$ cat src/rtl/seven_segment_mux.sv
// Time-multiplexed driver for a common-anode N-digit 7-segment display.
// Per-digit decimal point, blanking and PWM brightness; display data is held in a
// shadow register that only updates on a frame boundary, so a frame never mixes
// old and new digits.
// Optional feature: define SEVSEG_BLINK_EN to enable per-digit blinking driven by
// blink_mask. Without it, blink_mask is accepted and ignored.
module seven_segment_mux #(
  parameter int unsigned DIGITS       = 4,
  parameter int unsigned REFRESH_DIV  = 100000,
  parameter int unsigned BRIGHT_BITS  = 3,
  parameter int unsigned BLINK_FRAMES = 64
) (
  input  logic                   clk,
  input  logic                   reset,
  input  logic [4*DIGITS-1:0]    number,
  input  logic [DIGITS-1:0]      dp_in,
  input  logic [DIGITS-1:0]      blank,
  input  logic                   load,
  input  logic [BRIGHT_BITS-1:0] brightness,
  input  logic [DIGITS-1:0]      blink_mask,
  output logic [DIGITS-1:0]      anode,
  output logic [6:0]             segment,
  output logic                   dp,
  output logic                   frame_tick
);

  localparam int unsigned IW = (DIGITS > 1) ? $clog2(DIGITS) : 1;
  // The prescaler is kept as {subslot, count-within-subslot}; the subslot then falls
  // out directly instead of needing a divider on a flat counter.
  localparam int unsigned SUB = REFRESH_DIV >> BRIGHT_BITS;
  localparam int unsigned SW  = (SUB > 1) ? $clog2(SUB) : 1;

  localparam logic [IW-1:0] LastIdx = IW'(DIGITS - 1);
  localparam logic [SW-1:0] LastSub = SW'(SUB - 1);

  // Prescaler, digit index and load bookkeeping
  logic [SW-1:0]          sub_cnt_q, sub_cnt_d;
  logic [BRIGHT_BITS-1:0] subslot_q, subslot_d;
  logic [IW-1:0]          idx_q, idx_d;
  logic                   load_pending_q, load_pending_d;

  // Shadow copy of the display data
  logic [4*DIGITS-1:0]    shadow_num_q, shadow_num_d;
  logic [DIGITS-1:0]      shadow_dp_q, shadow_dp_d;
  logic [DIGITS-1:0]      shadow_blank_q, shadow_blank_d;

  // Registered pin drivers
  logic [DIGITS-1:0]      anode_q, anode_d;
  logic [6:0]             segment_q, segment_d;
  logic                   dp_q, dp_d;
  logic                   frame_tick_q, frame_tick_d;

  logic                   sub_wrap;
  logic                   slot_end;
  logic                   frame_end;
  logic                   capture;
  logic [DIGITS-1:0]      blink_hide;

  logic [3:0]             sel_nib;
  logic                   sel_dp;
  logic                   sel_dark;
  logic                   lit;

  assign sub_wrap  = (sub_cnt_q == LastSub);
  assign slot_end  = sub_wrap && (subslot_q == '1);
  assign frame_end = slot_end && (idx_q == LastIdx);
  // A load arriving in the boundary cycle itself is taken in that boundary.
  assign capture   = frame_end && (load_pending_q || load);

  // Hex nibble to active-low {g,f,e,d,c,b,a}
  function automatic logic [6:0] decode(input logic [3:0] v);
    logic [6:0] s;
    unique case (v)
      4'h0: s = 7'h40;
      4'h1: s = 7'h79;
      4'h2: s = 7'h24;
      4'h3: s = 7'h30;
      4'h4: s = 7'h19;
      4'h5: s = 7'h12;
      4'h6: s = 7'h02;
      4'h7: s = 7'h78;
      4'h8: s = 7'h00;
      4'h9: s = 7'h10;
      4'hA: s = 7'h08;
      4'hB: s = 7'h03;
      4'hC: s = 7'h46;
      4'hD: s = 7'h21;
      4'hE: s = 7'h06;
      4'hF: s = 7'h0E;
      default: s = 7'h7F;
    endcase
    return s;
  endfunction

`ifdef SEVSEG_BLINK_EN
  localparam int unsigned FW = (BLINK_FRAMES > 1) ? $clog2(BLINK_FRAMES) : 1;
  localparam logic [FW-1:0] LastFrame = FW'(BLINK_FRAMES - 1);

  logic [FW-1:0] frame_cnt_q, frame_cnt_d;
  logic          blink_phase_q, blink_phase_d;

  // Frame counter advances with each frame boundary; phase flips on its wrap
  always_comb begin
    frame_cnt_d   = frame_cnt_q;
    blink_phase_d = blink_phase_q;
    if (frame_end) begin
      if (frame_cnt_q == LastFrame) begin
        frame_cnt_d   = '0;
        blink_phase_d = ~blink_phase_q;
      end else begin
        frame_cnt_d = frame_cnt_q + 1'b1;
      end
    end
  end

  // Blink state registers; phase 0 (visible) out of reset
  always_ff @(posedge clk) begin
    if (reset) begin
      frame_cnt_q   <= '0;
      blink_phase_q <= 1'b0;
    end else begin
      frame_cnt_q   <= frame_cnt_d;
      blink_phase_q <= blink_phase_d;
    end
  end

  // blink_mask is used live, not through the shadow register
  assign blink_hide = blink_phase_q ? blink_mask : '0;
`else
  logic unused_blink;
  assign unused_blink = ^{blink_mask, BLINK_FRAMES[0]};
  assign blink_hide   = '0;
`endif

  // Prescaler, digit index, load_pending and shadow next-state
  always_comb begin
    sub_cnt_d      = sub_wrap ? '0 : sub_cnt_q + 1'b1;
    subslot_d      = sub_wrap ? subslot_q + 1'b1 : subslot_q;
    idx_d          = idx_q;
    if (slot_end) begin
      idx_d = (idx_q == LastIdx) ? '0 : idx_q + 1'b1;
    end
    load_pending_d = capture ? 1'b0 : (load_pending_q || load);
    shadow_num_d   = shadow_num_q;
    shadow_dp_d    = shadow_dp_q;
    shadow_blank_d = shadow_blank_q;
    if (capture) begin
      shadow_num_d   = number;
      shadow_dp_d    = dp_in;
      shadow_blank_d = blank;
    end
  end

  // Pick the current digit's shadow data
  always_comb begin
    sel_nib  = '0;
    sel_dp   = 1'b0;
    sel_dark = 1'b0;
    for (int unsigned i = 0; i < DIGITS; i++) begin
      if (idx_q == IW'(i)) begin
        sel_nib  = shadow_num_q[4*i +: 4];
        sel_dp   = shadow_dp_q[i];
        sel_dark = shadow_blank_q[i] || blink_hide[i];
      end
    end
  end

  assign lit = (subslot_q <= brightness) && !sel_dark;

  // Pin next-state; when dark everything is released to avoid ghosting
  always_comb begin
    for (int unsigned i = 0; i < DIGITS; i++) begin
      anode_d[i] = !(lit && (idx_q == IW'(i)));
    end
    segment_d    = lit ? decode(sel_nib) : 7'h7F;
    dp_d         = lit ? ~sel_dp : 1'b1;
    frame_tick_d = frame_end;
  end

  // All state, synchronous active-high reset
  always_ff @(posedge clk) begin
    if (reset) begin
      sub_cnt_q      <= '0;
      subslot_q      <= '0;
      idx_q          <= '0;
      load_pending_q <= 1'b0;
      shadow_num_q   <= '0;
      shadow_dp_q    <= '0;
      shadow_blank_q <= '0;
      anode_q        <= '1;
      segment_q      <= 7'h7F;
      dp_q           <= 1'b1;
      frame_tick_q   <= 1'b0;
    end else begin
      sub_cnt_q      <= sub_cnt_d;
      subslot_q      <= subslot_d;
      idx_q          <= idx_d;
      load_pending_q <= load_pending_d;
      shadow_num_q   <= shadow_num_d;
      shadow_dp_q    <= shadow_dp_d;
      shadow_blank_q <= shadow_blank_d;
      anode_q        <= anode_d;
      segment_q      <= segment_d;
      dp_q           <= dp_d;
      frame_tick_q   <= frame_tick_d;
    end
  end

  assign anode      = anode_q;
  assign segment    = segment_q;
  assign dp         = dp_q;
  assign frame_tick = frame_tick_q;

endmodule

$ cat config.mk
export PLATFORM = asap7
export DESIGN_NAME = seven_segment_mux
export DESIGN_NICKNAME = d
export VERILOG_FILES = /design/src/rtl/seven_segment_mux.sv
export SDC_FILE = /design/constraint.sdc
export NUM_CORES = 1
export LEC_CHECK = 0
export ABC_AREA = 1
export BUFFER_PORTS_ARGS = -buffer_cell BUFx3_ASAP7_75t_R
export CORE_ASPECT_RATIO = 0.75
export CORE_MARGIN = 3
export CORE_UTILIZATION = 59
export CORNER = TC
export DETAILED_ROUTE_END_ITERATION = 6
export GPL_ROUTABILITY_DRIVEN = 0
export PLACE_DENSITY_LB_ADDON = 0.15
export SYNTH_ARGS = -nofsm -noshare
export SYNTH_HDL_FRONTEND = slang
export SYNTH_SLANG_ARGS = --single-unit
$ cat constraint.sdc
# times in ps, capacitances in fF
create_clock -name clk -period 305 [get_ports clk]
set_clock_uncertainty 15 [all_clocks]
set_input_delay 61 -clock clk [delete_from_list [all_inputs] [get_ports clk]]
set_output_delay 61 -clock clk [all_outputs]
set_load 1 [all_outputs]
$ cat asap7_excerpts/config.mk
# Excerpt of asap7/config.mk
# A value set with ?= is a default, which the design's own settings replace.
export DONT_USE_CELLS          = *x1p*_ASAP7* *xp*_ASAP7*
export DONT_USE_CELLS          += SDF* ICG*
export PLACE_DENSITY ?= 0.60
export MIN_ROUTING_LAYER       ?= M2
export MIN_CLK_ROUTING_LAYER   ?= M4
export MAX_ROUTING_LAYER       ?= M7
$ cat asap7_excerpts/tech.lef
# Excerpt of asap7/lef/asap7_tech_1x_201209.lef
LAYER M2
  TYPE ROUTING ;
  DIRECTION HORIZONTAL ;
  WIDTH 0.018 ;
  PITCH 0.045 0.036 ;
END M2
LAYER M3
  TYPE ROUTING ;
  DIRECTION VERTICAL ;
  PITCH 0.036 ;
  WIDTH 0.018 ;
END M3
LAYER M4
  TYPE ROUTING ;
  DIRECTION HORIZONTAL ;
  PITCH 0.048 ;
  WIDTH 0.024 ;
END M4
LAYER M5
  TYPE ROUTING ;
  DIRECTION VERTICAL ;
  PITCH 0.048 ;
  WIDTH 0.024 ;
END M5
LAYER M6
  TYPE ROUTING ;
  DIRECTION HORIZONTAL ;
  PITCH 0.064 ;
  WIDTH 0.032 ;
END M6
LAYER M7
  TYPE ROUTING ;
  DIRECTION VERTICAL ;
  PITCH 0.064 ;
  WIDTH 0.032 ;
  TYPE ROUTING ;
  DIRECTION VERTICAL ;
END M7
# Excerpt of asap7/lef/asap7sc7p5t_28_R_1x_220121a.lef
SITE asap7sc7p5t
  CLASS CORE ;
  SIZE 0.054 BY 0.270 ;
END asap7sc7p5t
$ cat asap7_excerpts/setRC.tcl
# Excerpt of asap7/setRC.tcl
# kohm/um and fF/um, for estimates until the routed wires are extracted.
set_layer_rc -layer M2 -resistance 4.62311E-02 -capacitance 1.84542E-01
set_layer_rc -layer M3 -resistance 3.63251E-02 -capacitance 1.53955E-01
set_layer_rc -layer M4 -resistance 2.03083E-02 -capacitance 1.89434E-01
set_layer_rc -layer M5 -resistance 1.93005E-02 -capacitance 1.71593E-01
set_layer_rc -layer M6 -resistance 1.18619E-02 -capacitance 1.76146E-01
set_layer_rc -layer M7 -resistance 1.25311E-02 -capacitance 1.47030E-01
set_wire_rc -signal -resistance 3.23151E-02 -capacitance 1.73323E-01
set_wire_rc -clock -resistance 5.13971E-02 -capacitance 1.44549E-01
$ cat asap7_excerpts/cells.lib
/* An excerpt, not the whole library; the values are those that the flow read. It holds, for a
   selection of cell families, the type with the most instances after synthesis of the first run.
   Some cells of the worst setup path after layout of the first run are included. Delay tables are
   given for some arcs of that path. The other tables are samples, cut to their first index points.
   Units and nominal conditions, the same in each file, are given once. Other cells, attributes and
   tables are omitted. */
/* asap7/lib/NLDM/asap7sc7p5t_AO_RVT_TT_nldm_211120.lib.gz */
library (asap7sc7p5t_AO_RVT_TT_nldm_211120) {
  delay_model : table_lookup;
  capacitive_load_unit (1,ff);
  leakage_power_unit : "1pW";
  time_unit : "1ps";
  voltage_unit : "1V";
  nom_temperature : 25;
  nom_voltage : 0.7;
  operating_conditions (PVT_0P7V_25C) {
    process : 1;
    temperature : 25;
    voltage : 0.7;
  }
  lu_table_template (delay_template_7x7_x1) {
    variable_1 : input_net_transition;
    variable_2 : total_output_net_capacitance;
  }
  cell (AOI21x1_ASAP7_75t_R) {
    area : 0.11664;
    pin (Y) {
      direction : output;
      function : "(!A1 * !B) + (!A2 * !B)";
      max_capacitance : 23.04;
      timing () {
        related_pin : "A2";
        timing_sense : negative_unate;
        timing_type : combinational;
        cell_fall (delay_template_7x7_x1) {
          index_1 ("5, 10, 20, 40, 80, 160, 320");
          index_2 ("0.36, 0.72, 1.44, 2.88, 5.76, 11.52, 23.04");
          values ( \
            "6.73673, 7.811, 9.91174, 14.0489, 22.2616, 38.611, 71.2848", \
            "7.90629, 9.02455, 11.1392, 15.2868, 23.5011, 39.8788, 72.515", \
            "9.68339, 10.9649, 13.3614, 17.7008, 25.9404, 42.3269, 74.9015", \
            "12.2613, 13.8808, 16.7794, 21.8327, 30.7354, 47.1422, 79.8268", \
            "15.6422, 17.7701, 21.5903, 27.9274, 38.5339, 56.5924, 89.5696", \
            "19.6547, 22.5813, 27.8031, 36.315, 50.07, 71.9554, 108.557", \
            "24.397, 28.3656, 35.4219, 46.8271, 65.4933, 93.9671, 138.275" \
          );
        }
      }
    }
    pin (A1) {
      direction : input;
      capacitance : 1.11252;
    }
    pin (A2) {
      direction : input;
      capacitance : 0.963289;
    }
    pin (B) {
      direction : input;
      capacitance : 1.13437;
    }
  }
}
/* asap7/lib/NLDM/asap7sc7p5t_INVBUF_RVT_TT_nldm_220122.lib.gz */
library (asap7sc7p5t_INVBUF_RVT_TT_nldm_211120) {
  cell (INVx1_ASAP7_75t_R) {
    area : 0.04374;
    leakage_power () {
      value : 51.1588;
    }
    pin (Y) {
      direction : output;
      function : "!A";
      max_capacitance : 46.08;
    }
    pin (A) {
      direction : input;
      capacitance : 0.619928;
    }
  }
}
/* asap7/lib/NLDM/asap7sc7p5t_SEQ_RVT_TT_nldm_220123.lib */
library (asap7sc7p5t_SEQ_RVT_TT_nldm_220123) {
  power_lut_template (passive_power_template_7x1) {
    variable_1 : input_transition_time;
  }
  cell (DFFHQNx1_ASAP7_75t_R) {
    area : 0.2916;
    leakage_power () {
      value : 229.737;
    }
    pin (QN) {
      direction : output;
      function : "IQN";
      max_capacitance : 46.08;
    }
    pin (CLK) {
      direction : input;
      capacitance : 0.474736;
      internal_power () {
        when : "(!D * !QN)";
        fall_power (passive_power_template_7x1) {
          index_1 ("5, 10");
          values ( \
            "0.573837, 0.570405" \
          );
        }
      }
    }
    pin (D) {
      direction : input;
      capacitance : 0.558822;
    }
    ff (IQN,IQNN) {
      clocked_on : "CLK";
      next_state : "!D";
    }
  }
}
/* asap7/lib/NLDM/asap7sc7p5t_SIMPLE_RVT_TT_nldm_211120.lib.gz */
library (asap7sc7p5t_SIMPLE_RVT_TT_nldm_211120) {
  lu_table_template (delay_template_7x7_x1) {
    variable_1 : input_net_transition;
    variable_2 : total_output_net_capacitance;
  }
  cell (NAND2x1_ASAP7_75t_R) {
    area : 0.08748;
    leakage_power () {
      value : 91.2355;
    }
    pin (Y) {
      direction : output;
      function : "(!A) + (!B)";
      max_capacitance : 46.08;
    }
    pin (A) {
      direction : input;
      capacitance : 0.990183;
    }
    pin (B) {
      direction : input;
      capacitance : 0.990331;
    }
  }
  cell (NAND2x2_ASAP7_75t_R) {
    area : 0.1458;
    pin (Y) {
      direction : output;
      function : "(!A) + (!B)";
      max_capacitance : 92.16;
      timing () {
        related_pin : "B";
        timing_sense : negative_unate;
        timing_type : combinational;
        cell_rise (delay_template_7x7_x1) {
          index_1 ("5, 10, 20, 40, 80, 160, 320");
          index_2 ("1.44, 2.88, 5.76, 11.52, 23.04, 46.08, 92.16");
          values ( \
            "8.55846, 11.6375, 17.5814, 29.141, 52.0179, 97.6616, 188.907", \
            "10.295, 13.3457, 19.2224, 30.8196, 53.7091, 99.3381, 190.594", \
            "13.4508, 16.9193, 22.8014, 34.3481, 57.3793, 103.087, 194.19", \
            "17.9853, 22.6464, 30.0821, 42.0118, 64.8345, 110.384, 201.503", \
            "24.4276, 30.8978, 40.9095, 56.0028, 79.8764, 125.16, 216.191", \
            "33.6499, 42.5444, 56.2274, 77.4247, 108.551, 155.981, 247.081", \
            "47.8284, 59.1631, 78.1231, 107.036, 149.713, 212.42, 307.624" \
          );
        }
      }
    }
    pin (A) {
      direction : input;
      capacitance : 1.92205;
    }
    pin (B) {
      direction : input;
      capacitance : 2.03952;
    }
  }
}
### Cells and area after synthesis of the first run, for the excerpt's cell types

Instances and area:

| cell type | count | total area (µm²) |
|---|---|---|
| INVx1 | 63 | 2.756 |
| DFFHQNx1 | 57 | 16.621 |
| NAND2x1 | 38 | 3.324 |
| AOI21x1 | 37 | 4.316 |
| NAND2x2 | 10 | 1.458 |
| types not in the excerpt (27) | 193 | 24.072 |
| total | 398 | 52.546 |

### Cell delays on the worst setup path of the routed design of the first run

With extracted wires. A load is pins plus wire; the timer also models wire resistance, so a delay can differ from the table's value at that load.

| launch | value |
|---|---|
| path type | register -> register |
| launch clock arrival | 60.5 ps |

Arcs:

| cell type | arc | edge in and out | wire delay to the input (ps) | input slew (ps) | load (fF) | cell delay (ps) | arrival at the output (ps) |
|---|---|---|---|---|---|---|---|
| DFFHQNx1 | CLK to QN | rise to rise | 0.0 | 20.0 | 3.86 | 68.9 | 129.4 |
| NOR2x2 | B to Y | rise to fall | 0.6 | 46.6 | 6.82 | 29.6 | 159.6 |
| NAND2x2 | B to Y | fall to rise | 0.6 | 34.5 | 3.19 | 21.8 | 181.9 |
| NOR2x2 | A to Y | rise to fall | 0.2 | 29.7 | 3.11 | 19.4 | 201.5 |
| NAND3x2 | C to Y | fall to rise | 0.3 | 20.6 | 6.18 | 29.7 | 231.5 |
| NOR2x2 | B to Y | rise to fall | 1.0 | 41.3 | 1.28 | 15.1 | 247.6 |
| BUFx10 | A to Y | fall to fall | 0.1 | 14.8 | 35.92 | 32.0 | 279.7 |
| NAND3x1 | A to Y | fall to rise | 13.8 | 55.9 | 1.44 | 27.5 | 321.0 |
| AOI21x1 | A2 to Y | rise to fall | 0.2 | 31.4 | 0.73 | 12.7 | 333.9 |

| at the end point | value |
|---|---|
| arrival | 334.0 ps |
| required time | 344.0 ps |
| path slack | 10.0 ps |

==> results of run 1 <==
state kept, by name, summed over array words and instances, names as in the netlist:
name,cells
anode,4
dp,1
frame_tick,1
idx_q,2
load_pending_q,1
segment,7
shadow_blank_q,4
shadow_dp_q,4
shadow_num_q,16
sub_cnt_q,14
subslot_q,3
layout make-up:
| cell class | count | area, um^2 | share of cell area (%) |
|---|---|---|---|
| Clock buffer | 14 | 1.76 | 2.95 |
| Clock inverter | 2 | 0.175 | 0.293 |
| Inverter | 70 | 3.27 | 5.47 |
| Multi-Input combinational cell | 256 | 30.3 | 50.7 |
| Sequential cell | 57 | 16.6 | 27.8 |
| Tap cell | 58 | 1.69 | 2.83 |
| Timing Repair Buffer | 63 | 5.92 | 9.91 |
critical path, stage by stage (launching register included):
cell and delay, ps:
DFFHQNx1 69, NOR2x2 30, NAND2x2 22, NOR2x2 19
NAND3x2 30, NOR2x2 15, BUFx10 32, NAND3x1 27
AOI21x1 13
metal layers:
| metal | track usage [%] | vias to the layer above | wire [um] |
|---|---|---|---|
| M7 | 0 | - | 0 |
| M6 | 0 | 0 | 0 |
| M5 | 1.77 | 0 | 44 |
| M4 | 2.58 | 29 | 94 |
| M3 | 7.54 | 125 | 360 |
| M2 | 11.5 | 1743 | 406 |
| M1 | - | 1393 | - |
where the power goes:
part	switching (uW)	leakage, uW	internal (uW)
Clock	84.2	0.00247	109
Combinational	21.1	0.0410	15.3
Sequential	1.67	0.0125	222
Total	107	0.0560	346
worst max-delay path by stage:
stage	from	depth (start not counted)	end	slack [ps]
after floorplan	sub_cnt_q[5]$_SDFF_PP0_	8	shadow_num_q[10]$_SDFFE_PP0P_	23
after global placement	idx_q[1]$_SDFFE_PP0P_	8	segment[1]$_SDFF_PP1_	16
after detailed placement	idx_q[1]$_SDFFE_PP0P_	9	segment[1]$_SDFF_PP1_	13
after CTS	sub_cnt_q[0]$_SDFF_PP0_	8	shadow_num_q[4]$_SDFFE_PP0P_	11
after global routing	sub_cnt_q[0]$_SDFF_PP0_	8	shadow_num_q[4]$_SDFFE_PP0P_	-1
final	sub_cnt_q[0]$_SDFF_PP0_	8	shadow_num_q[4]$_SDFFE_PP0P_	10
cells by family (layout without fill, tap and decap cells):
logic type,after synthesis,count (layout),share of synthesized area [%]
simple gates,154,154,35.3
buf+inv,85,149,10.7
xor+xnor,2,2,0.610
flops,57,57,31.6
compound gates,100,100,21.7
cell usage in the layout (no fill, tap or decap):
master     n
OR3x1      3
OA21x2    10
AND2x2     6
AND2x4     1
BUFx4      9
AOI22x1    3
AND3x1     8
BUFx10     4
BUFx3     57
NOR3x1    11
INVx1     63
OAI21x1   36
NAND3x1   29
OR4x1      1
AO21x1    10
NOR2x1    31
NAND2x2   10
BUFx6f     5
NOR2x2    10
BUFx4f     2
INVx5      2
INVx4      2
NAND2x1   38
OAI22x1    3
DFFHQNx1  57
XOR2x2     2
AO22x1     1
AOI21x1   37
NAND3x2    3
AND3x4     1
INVx3      1
AND4x1     1
INVx2      4
NOR3x2     1
synthesized netlist by cell type:
cell and number:
NAND2x2 10, AOI21x1 37, AND4x1 1, BUFx6f 1, INVx2 4, DFFHQNx1 57, NOR3x1 11, NAND3x2 3
AOI22x1 3, AND2x2 6, BUFx3 3, OR4x1 1, BUFx2 5, AND3x4 1, NOR2x2 10, NAND3x1 29
OAI21x1 36, INVx5 1, NOR3x2 1, AO21x1 10, XOR2x2 2, OAI22x1 3, AND3x1 8, INVx4 2
OR3x1 3, BUFx12f 6, AND2x4 1, NOR2x1 31, NAND2x1 38, OA21x2 10, AO22x1 1, INVx1 63
repair_timing:
action                                  4_1_cts  5_1_grt
setup buffers                                 0        5
endpoints found under the setup margin        0       21
hold buffers                                  0        0
per-stage QoR:
stage,area (um^2),setup TNS [ps],std cells,util (%)
final,59.7,0,520,70.3
after global routing,59.7,-1.52,520,70.3
after CTS,59.3,0,515,69.7
after detailed placement,57.3,0,499,67.4
after global placement,57.3,0,499,67.4
after floorplan,52.5,0,398,-
==> results.md, run 1 <==
- Period Utilization, post-route: 96.7%
- Vias in the first global route: 3045
- Min Hold Slack: 8.33 ps
- Worst vdd ir: 4.25 mV
- Power Total: 453 uW
- Number of CTS-inserted buffers: 9
- Tmin final: 295 ps
- Critical Path End Type: flip-flop
- Number of synthesis warnings: 1
- I/O Buffers: 42
- Wire per inst: 1.74 um
- Final setup viols: 0
- Hold path depth: 3
- Area grow syn2layout: 13.7%
- Relative slew slack: 58.7%
- Fillers: 452
- Data arrival, critical path: 334 ps
- Library cells used by synthesis: 32
- Mapped cell area: 52.5 um^2
- Router iterations before antenna repair: 3
- CTS Buffer Depth: 2
- First-pass GRT wire length: 1470 um
- Worst setup margin: 9.99 ps
- Final Hold Viols: 0
- Clock Sink Count: 57
- Hold Path Class: primary input to flip-flop
- Crit Path Category: flip-flop to flip-flop
- Starting Density: 61.8%
- GRT Total Usage: 4.76%
- Max Cap Viol: 0
- I/O pin total: 47
- H-Tree Level Count: 3
- Synth area leader: DFFHQNx1
- # DRC: 0
- RR Startpoint: sub_cnt_q[0]$_SDFF_PP0_
- Die Width: 16.9 um
- FP Rows: 29
- Largest net degree at the start of global routing: 30
- Hold worst-path end: shadow_num_q[0]$_SDFFE_PP0P_
- Hold_sp: number[0]
- Worst Path Max Fanout: 24
- Ratio of cells with drive above 1 in the final layout: 28.1%
- Power per cell area: 7580 nW/um^2
- Flop2flop setup slack: 10 ps
- Vias: 3290
- ANT cells: 0
- Synth top area cells: DFFHQNx1 32%, NAND3x1 8.9%, AOI21x1 8.2%
- Hpwl dp: 728 um
- Overflow after GRT: 0
- Routed Antenna Nets: 0
- Initial DRC count: 75
- Sequential share of the synthesized area: 31.6%
- Top-area cell type share of the netlist area: 31.6%
- CTS tree: done
- Critical path launch point type: flip-flop
- Fin nets: 491
- PostCTS Resize Cnt: 0
- Crit Reg-Reg Endpoint: shadow_num_q[4]$_SDFFE_PP0P_
- Clock Latency Late Sink: 61 ps
- Average vias per placed instance: 6.33
- Data required, critical path: 344 ps
- Peak Freq: 3.39 GHz
- CTS root buf: BUFx4
- Die area: 239 um^2
- Pins Over Slew Limit: 0
- Avg Cell Area, Syn: 0.132 um^2
- Least-Margin Pin Slew: 132 ps
- Drt total wl: 907 um
- CORE AREA: 85.0 um^2
- RSZ-0062 raised after global routing: true
- Die Y: 14.2 um
- Synth Instances: 398
- Clock-pin slew on the worst setup and hold paths: 20 ps
- P_leak: 0.0560 uW
- Syn nets: 432
- Status: finished clean
- #FFs+latches synth: 57
- R2r worst-path depth: 8
- Place WS: 13.1 ps
Power figures use the tool's default switching activity.
==> inputs of run 2 (changes only) <==
Settings changed: CAP_MARGIN set to 20, CELL_PAD_IN_SITES_DETAIL_PLACEMENT set to 1, CELL_PAD_IN_SITES_GLOBAL_PLACEMENT set to 2, CORE_UTILIZATION 59 to 39.
==> run 2 against run 1 <==
  * Global-route usage fell by 0.64 points
  * Core utilization fell by 24 points
  * Routed wire length rose by 15%
  * Register-to-register slack improved by 3 ps
  * Sequential share of layout area fell by 0.26 points
  * Final area rose by 0.95%
  * Total power fell by 3.2%
  * Non-clock buffer count rose by 3
  * Fmax rose by 1.1%
  * Sequential power barely moved
  * Worst setup slack improved by 3.3 ps
==> results.md, run 2 (synthesis results as in run 1) <==
- Status: finished clean (unchanged)
- Most frequent cells in the layout: 62 x INVx1, 60 x BUFx3, 57 x DFFHQNx1 (was 63 x INVx1, 57 x DFFHQNx1, 57 x BUFx3)
- Clock Latency Late Sink: 61 ps (about the same)
- Drt total wl: 1040 um (was 907 um)
- P_leak: 0.0563 uW (was 0.0560 uW)
- M3 Use GR: 6.82% (was 7.54%)
- Final setup viols: 0 (unchanged)
- Design area: 60.3 um^2 (was 59.7 um^2)
- Router iterations before antenna repair: 2 (was 3)
- WP depth: 7 (was 8)
- Average vias per placed instance: 6.18 (was 6.33)
- Critical path launch point type: flip-flop (unchanged)
- Vias: 3312 (was 3290)
- Most used cell, CP: OAI21x1 (was NOR2x2)
- Area grow syn2layout: 14.8% (was 13.7%)
- First-pass GRT wire length: 1650 um (was 1470 um)
- M4 Usage GRT: 2.18% (was 2.58%)
- I/O Buffers: 42 (unchanged)
- Vias in the first global route: 3251 (was 3045)
- CP Buf/Inv Count: 1 (unchanged)
- H-Tree Level Count: 3 (unchanged)
- Min Hold Slack: 8.96 ps (was 8.33 ps)
- CTS Hold Bufs: 0 (unchanged)
- M2 Use GR: 9.89% (was 11.5%)
- CORE AREA: 130 um^2 (was 85.0 um^2)
- Clock-pin slew on the worst setup and hold paths: 21 ps (was 20 ps)
- Critical Path End Type: flip-flop (unchanged)
- Relative slew slack: 55.7% (was 58.7%)
- Data required, critical path: 338 ps (was 344 ps)
- RSZ-0062 raised after global routing: true (unchanged)
- CTS root buf: BUFx4 (unchanged)
- Power Total: 438 uW (was 453 uW)
- R2r worst-path depth: 7 (was 8)
- Pins Over Slew Limit: 0 (unchanged)
- Setup TNS Final: 0 ps (unchanged)
- Hold Path Class: primary input to flip-flop (unchanged)
- Period Utilization, post-route: 95.6% (was 96.7%)
- Least-Margin Pin Slew: 142 ps (was 132 ps)
- Max incr delay on CP: 56 ps (was 69 ps)
- M2 wire length: 494 um (was 406 um)
- GRT Total Usage: 4.12% (was 4.76%)
- Number of CTS-inserted buffers: 9 (unchanged)
- Die area: 311 um^2 (was 239 um^2)
- Crit path cell chain: BUFx6f > NAND2x2 > OAI22x1 > OAI21x1 > OA21x2 > OAI21x1 > NAND2x1 (was NOR2x2 > NAND2x2 > NOR2x2 > NAND3x2 > NOR2x2 > BUFx10 > NAND3x1 > AOI21x1)
- I/O pin total: 47 (unchanged)
- Core Util, Final: 46.5% (was 70.3%)
- Crit-path slowest cell: OAI21x1 (was DFFHQNx1)
- Final Hold Viols: 0 (unchanged)
- Die Width: 19.4 um (was 16.9 um)
- Placed Area: 58.1 um^2 (was 57.3 um^2)
- M3 wire length: 429 um (was 360 um)
- WL M4: 75 um (was 94 um)
- Most common cell after layout, fill and taps aside: INVx1 (unchanged)
- Most flop-heavy register: shadow_num_q (unchanged)
- Wire per inst: 1.94 um (was 1.74 um)
- Starting Density: 40.5% (was 61.8%)
- GR peak layer: M2 (unchanged)
- ANT cells: 0 (unchanged)
- Data arrival, critical path: 325 ps (was 334 ps)
- Max reg flops: 16 (unchanged)
- Hpwl dp: 836 um (was 728 um)
- Fin nets: 494 (was 491)
- # DRC: 0 (unchanged)
- Max Cap Viol: 0 (unchanged)
- Worst path top cell family by delay: compound AO/OA/AOI/OAI gates (was simple AND/OR/NAND/NOR gates)
- Overflow after GRT: 0 (unchanged)
- Routed Antenna Nets: 0 (unchanged)
- Hold path depth: 3 (unchanged)
- Peak Freq: 3.43 GHz (was 3.39 GHz)
- FP Rows: 36 (was 29)
- Tmin final: 292 ps (was 295 ps)
- Ratio of cells with drive above 1 in the final layout: 28.9% (was 28.1%)
- Worst vdd ir: 2.60 mV (was 4.25 mV)
- CTS Buffer Depth: 2 (unchanged)
- Largest net degree at the start of global routing: 29 (was 30)
- Clock Sink Count: 57 (unchanged)
- Worst Path Max Fanout: 10 (was 24)
- Die Y: 16.1 um (was 14.2 um)
- Crit Path Category: flip-flop to flip-flop (unchanged)
- CTS tree: done (unchanged)
- Initial DRC count: 77 (was 75)
- Power per cell area: 7270 nW/um^2 (was 7580 nW/um^2)
-- run 2: timing repair --
| item | CTS | global route |
|---|---|---|
| setup buffers | 0 | 5 |
| setup endpoints to repair | 0 | 16 |
| resized for setup | 0 | 2 |
-- run 2: power by group --
| group | switching (uW) | leakage, uW | internal (uW) | total (uW) |
|---|---|---|---|---|
| Clock | 80.8 | 0.00211 | 96.5 | 177 |
| Sequential | 1.65 | 0.0125 | 222 | 223 |
| Combinational | 21.7 | 0.0417 | 16.1 | 37.8 |
| Total | 104 | 0.0563 | 334 | 438 |
-- run 2: worst paths after layout --
check	from	endpoint	slack (ps)
worst max register to register	idx_q[1]$_SDFFE_PP0P_	segment[5]$_SDFF_PP1_	13
worst min register to register	shadow_dp_q[2]$_SDFFE_PP0P_	shadow_dp_q[2]$_SDFFE_PP0P_	49
worst max-delay path	idx_q[1]$_SDFFE_PP0P_	segment[5]$_SDFF_PP1_	13
worst min-delay path	number[6]	shadow_num_q[6]$_SDFFE_PP0P_	9
-- run 2: cell type report --
class	count	area [um^2]
Clock inverter	1	0.0729
Clock buffer	14	1.63
Multi-Input combinational cell	256	30.4
Tap cell	72	2.10
Fill cell	874	69.3
Timing Repair Buffer	66	6.24
Inverter	70	3.28
Sequential cell	57	16.6
-- run 2: through the flow --
step	std cells	worst slack (ps)
after floorplan	398	22.7
after global placement	516	10.8
after detailed placement	516	9.21
after CTS	531	9.45
after global routing	536	-0.606
final	536	13.3
-- run 2: per-layer routing --
layer  share of wire [%]  vias to the layer above
M6                     0                        0
M1                     -                     1398
M3                    41                       89
M2                    48                     1797
M4                   7.2                       28
M7                     0                        -
M5                   3.8                        0
-- run 2: worst min-delay path, delay by kind of cell --
kind / cells / cell delay, ps
AND/OR/NAND/NOR: 1 / 14
buffers and inverters: 1 / 14
AO/OA/AOI/OAI: 1 / 10
==> inputs of run 3 (changes only) <==
Settings changed: CORE_ASPECT_RATIO 0.75 to unset.
==> run 3 against run 2 <==
  * Register-to-register slack worse by 3 ps
  * Core utilization rose by 0.26 points
  * Count of clock-buffer cells in the layout rose by 2
  * Routed wire length is 1.2% higher
  * First-iteration DRC count fell by 25%
  * Worst setup slack worse by 3.4 ps
  * Clock power rose by 7%
  * Sequential power about the same
  * Worst hold slack worse by 1.6 ps
  * Critical path type unchanged
  * Largest cell class unchanged
  * Largest power group unchanged
==> results.md, run 3 (synthesis results as in run 1) <==
- Status: finished clean (unchanged)
- Tmin final: 295 ps (was 292 ps)
- I/O Buffers: 42 (unchanged)
- Clock Latency Late Sink: 62 ps (was 61 ps)
- CTS root buf: BUFx4 (unchanged)
- ANT cells: 0 (unchanged)
- Hpwl dp: 847 um (was 836 um)
- Comb pwr share: 8.4% (was 8.6%)
- Flip-flop and latch area: 16.6 um^2 (about the same)
- GRT Total Usage: 4.32% (was 4.12%)
- CORE AREA: 131 um^2 (was 130 um^2)
- Average vias per placed instance: 5.98 (was 6.18)
- Core Util, Final: 46.8% (was 46.5%)
- Most frequent cells in the layout: 69 x BUFx3, 62 x INVx1, 56 x DFFHQNx1 (was 62 x INVx1, 60 x BUFx3, 57 x DFFHQNx1)
- Worst vdd ir: 2.26 mV (was 2.60 mV)
- RSZ-0062 raised after global routing: true (unchanged)
- Period Utilization, post-route: 96.8% (was 95.6%)
- Data arrival, critical path: 334 ps (was 325 ps)
- Initial DRC count: 58 (was 77)
- Routed Antenna Nets: 0 (unchanged)
- Sequential share of power: 49.6% (was 50.9%)
- Die Width: 17.6 um (was 19.4 um)
- Peak Freq: 3.39 GHz (was 3.43 GHz)
- Hold Path Class: primary input to flip-flop (unchanged)
- Worst Path Max Fanout: 18 (was 10)
- H-Tree Level Count: 3 (unchanged)
- Final setup viols: 0 (unchanged)
- Hold_sp: number[5] (was number[6])
- Die area: 310 um^2 (was 311 um^2)
- Max reg flops: 16 (unchanged)
- CP startpoint: sub_cnt_q[6]$_SDFF_PP0_ (was idx_q[1]$_SDFFE_PP0P_)
- Worst setup margin: 9.85 ps (was 13.3 ps)
- # DRC: 0 (unchanged)
- Fillers: 877 (was 874)
- Router iterations before antenna repair: 3 (was 2)
- Ratio of cells with drive above 1 in the final layout: 30.2% (was 28.9%)
- Critical path launch point type: flip-flop (unchanged)
- Pins Over Slew Limit: 0 (unchanged)
- CTS Buffer Depth: 2 (unchanged)
- Area grow syn2layout: 16.7% (was 14.8%)
- Vias: 3330 (was 3312)
- Power per cell area: 7350 nW/um^2 (was 7270 nW/um^2)
- Place WS: -6.60 ps (was 9.21 ps)
- Power share of the clock group: 42.1% (was 40.4%)
- Max Cap Viol: 0 (unchanged)
- M3 wire length: 480 um (was 429 um)
- I/O pin total: 47 (unchanged)
- Multi-input logic area: 30.3 um^2 (was 30.4 um^2)
- Relative slew slack: 59.4% (was 55.7%)
- Wire per inst: 1.89 um (was 1.94 um)
- Die Y: 17.6 um (was 16.1 um)
- Sw Ratio: 23.5% (was 23.8%)
- Most common cell after layout, fill and taps aside: BUFx3 (was INVx1)
- Power Total: 450 uW (was 438 uW)
- Data required, critical path: 344 ps (was 338 ps)
- Largest net degree at the start of global routing: 29 (unchanged)
- Final Hold Viols: 0 (unchanged)
- Most flop-heavy register: shadow_num_q (unchanged)
- Critical Path End Type: flip-flop (unchanged)
- Int Pwr: 344 uW (was 334 uW)
- CTS Hold Bufs: 0 (unchanged)
- Starting Density: 40.1% (was 40.5%)
- CTS tree: done (unchanged)
- Crit Path Category: flip-flop to flip-flop (unchanged)
- Drt total wl: 1050 um (was 1040 um)
- Number of CTS-inserted buffers: 9 (unchanged)
- Vias in the first global route: 3404 (was 3251)
- First-pass GRT wire length: 1690 um (was 1650 um)
- Clock Sink Count: 57 (unchanged)
- WL M4: 84 um (was 75 um)
- NetSw: 106 uW (was 104 uW)
- P_leak: 0.0575 uW (was 0.0563 uW)
- FP Rows: 42 (was 36)
- Fin nets: 502 (was 494)
- Least-Margin Pin Slew: 130 ps (was 142 ps)
- M2 wire length: 431 um (was 494 um)
- RR Startpoint: sub_cnt_q[6]$_SDFF_PP0_ (was idx_q[1]$_SDFFE_PP0P_)
- Overflow after GRT: 0 (unchanged)
- Clock-pin slew on the worst setup and hold paths: 21 ps (about the same)
-- run 3: cell count changes in the layout (fill, tap and decap cells not counted), sizes merged --
cell	delta
INV	-1
BUF	+10
-- run 3: cell type report --
class | instances | share of cell area [%]
repair buffers | 74 | 11.0
flip-flops and latches | 57 | 27.1
clock buffers | 16 | 3.04
multi-input cells | 256 | 49.4
well taps | 84 | 4.00
inverters | 70 | 5.35
-- run 3: final timing paths --
check	to	slack, ps	cells after the start
setup / recovery	shadow_num_q[11]$_SDFFE_PP0P_	10	8
hold / removal	shadow_num_q[5]$_SDFFE_PP0P_	7	3
setup reg to reg	shadow_num_q[11]$_SDFFE_PP0P_	10	8
hold reg to reg	shadow_dp_q[2]$_SDFFE_PP0P_	49	3
-- run 3: routing by layer --
layer | global-route usage, % | vias to the layer above | share of wire [%]
M7 | 0 | - | 0
M6 | 0 | 0 | 0
M5 | 1.94 | 0 | 5.3
M4 | 1.99 | 37 | 8.0
M3 | 8.04 | 93 | 46
M2 | 9.18 | 1785 | 41
M1 | - | 1415 | -
-- run 3: power by group through the flow --
stage	logic [uW]	clock network (uW)	registers [uW]
3_3_place_gp	38.1	0	232
4_1_cts	38.4	194	223
2_1_floorplan	21.2	0	232
6_report	37.7	190	223
5_1_grt	39.7	201	223
3_5_place_dp	38.4	0	232
-- run 3: repair_timing --
| action | CTS | global route |
|---|---|---|
| endpoints found under the setup margin | 3 | 6 |
| hold endpoints to repair | 0 | 0 |
| resized for setup | 1 | 0 |
| setup buffers | 4 | 2 |
| pin swaps | 1 | 1 |
-- run 3: critical path: stages (launching register included) --
cell and delay [ps]:
DFFHQNx1 71, NOR2x2 27, NAND2x1 24, NOR2x2 19, NAND3x2 25, NOR2x2 17, BUFx6f 29, NAND3x1 29
AOI21x1 12
-- run 3: per-stage QoR --
| step | instances | instance area [um^2] | TNS, ps | hold WS, ps |
|---|---|---|---|---|
| after floorplan | 398 | 52.5 | 0 | 46.0 |
| after global placement | 535 | 58.8 | -7.25 | 48.8 |
| after detailed placement | 535 | 58.8 | -16.3 | 49.4 |
| after CTS | 555 | 61.1 | 0 | 5.02 |
| after global routing | 557 | 61.3 | -1.96 | 3.36 |
| final | 557 | 61.3 | 0 | 7.33 |
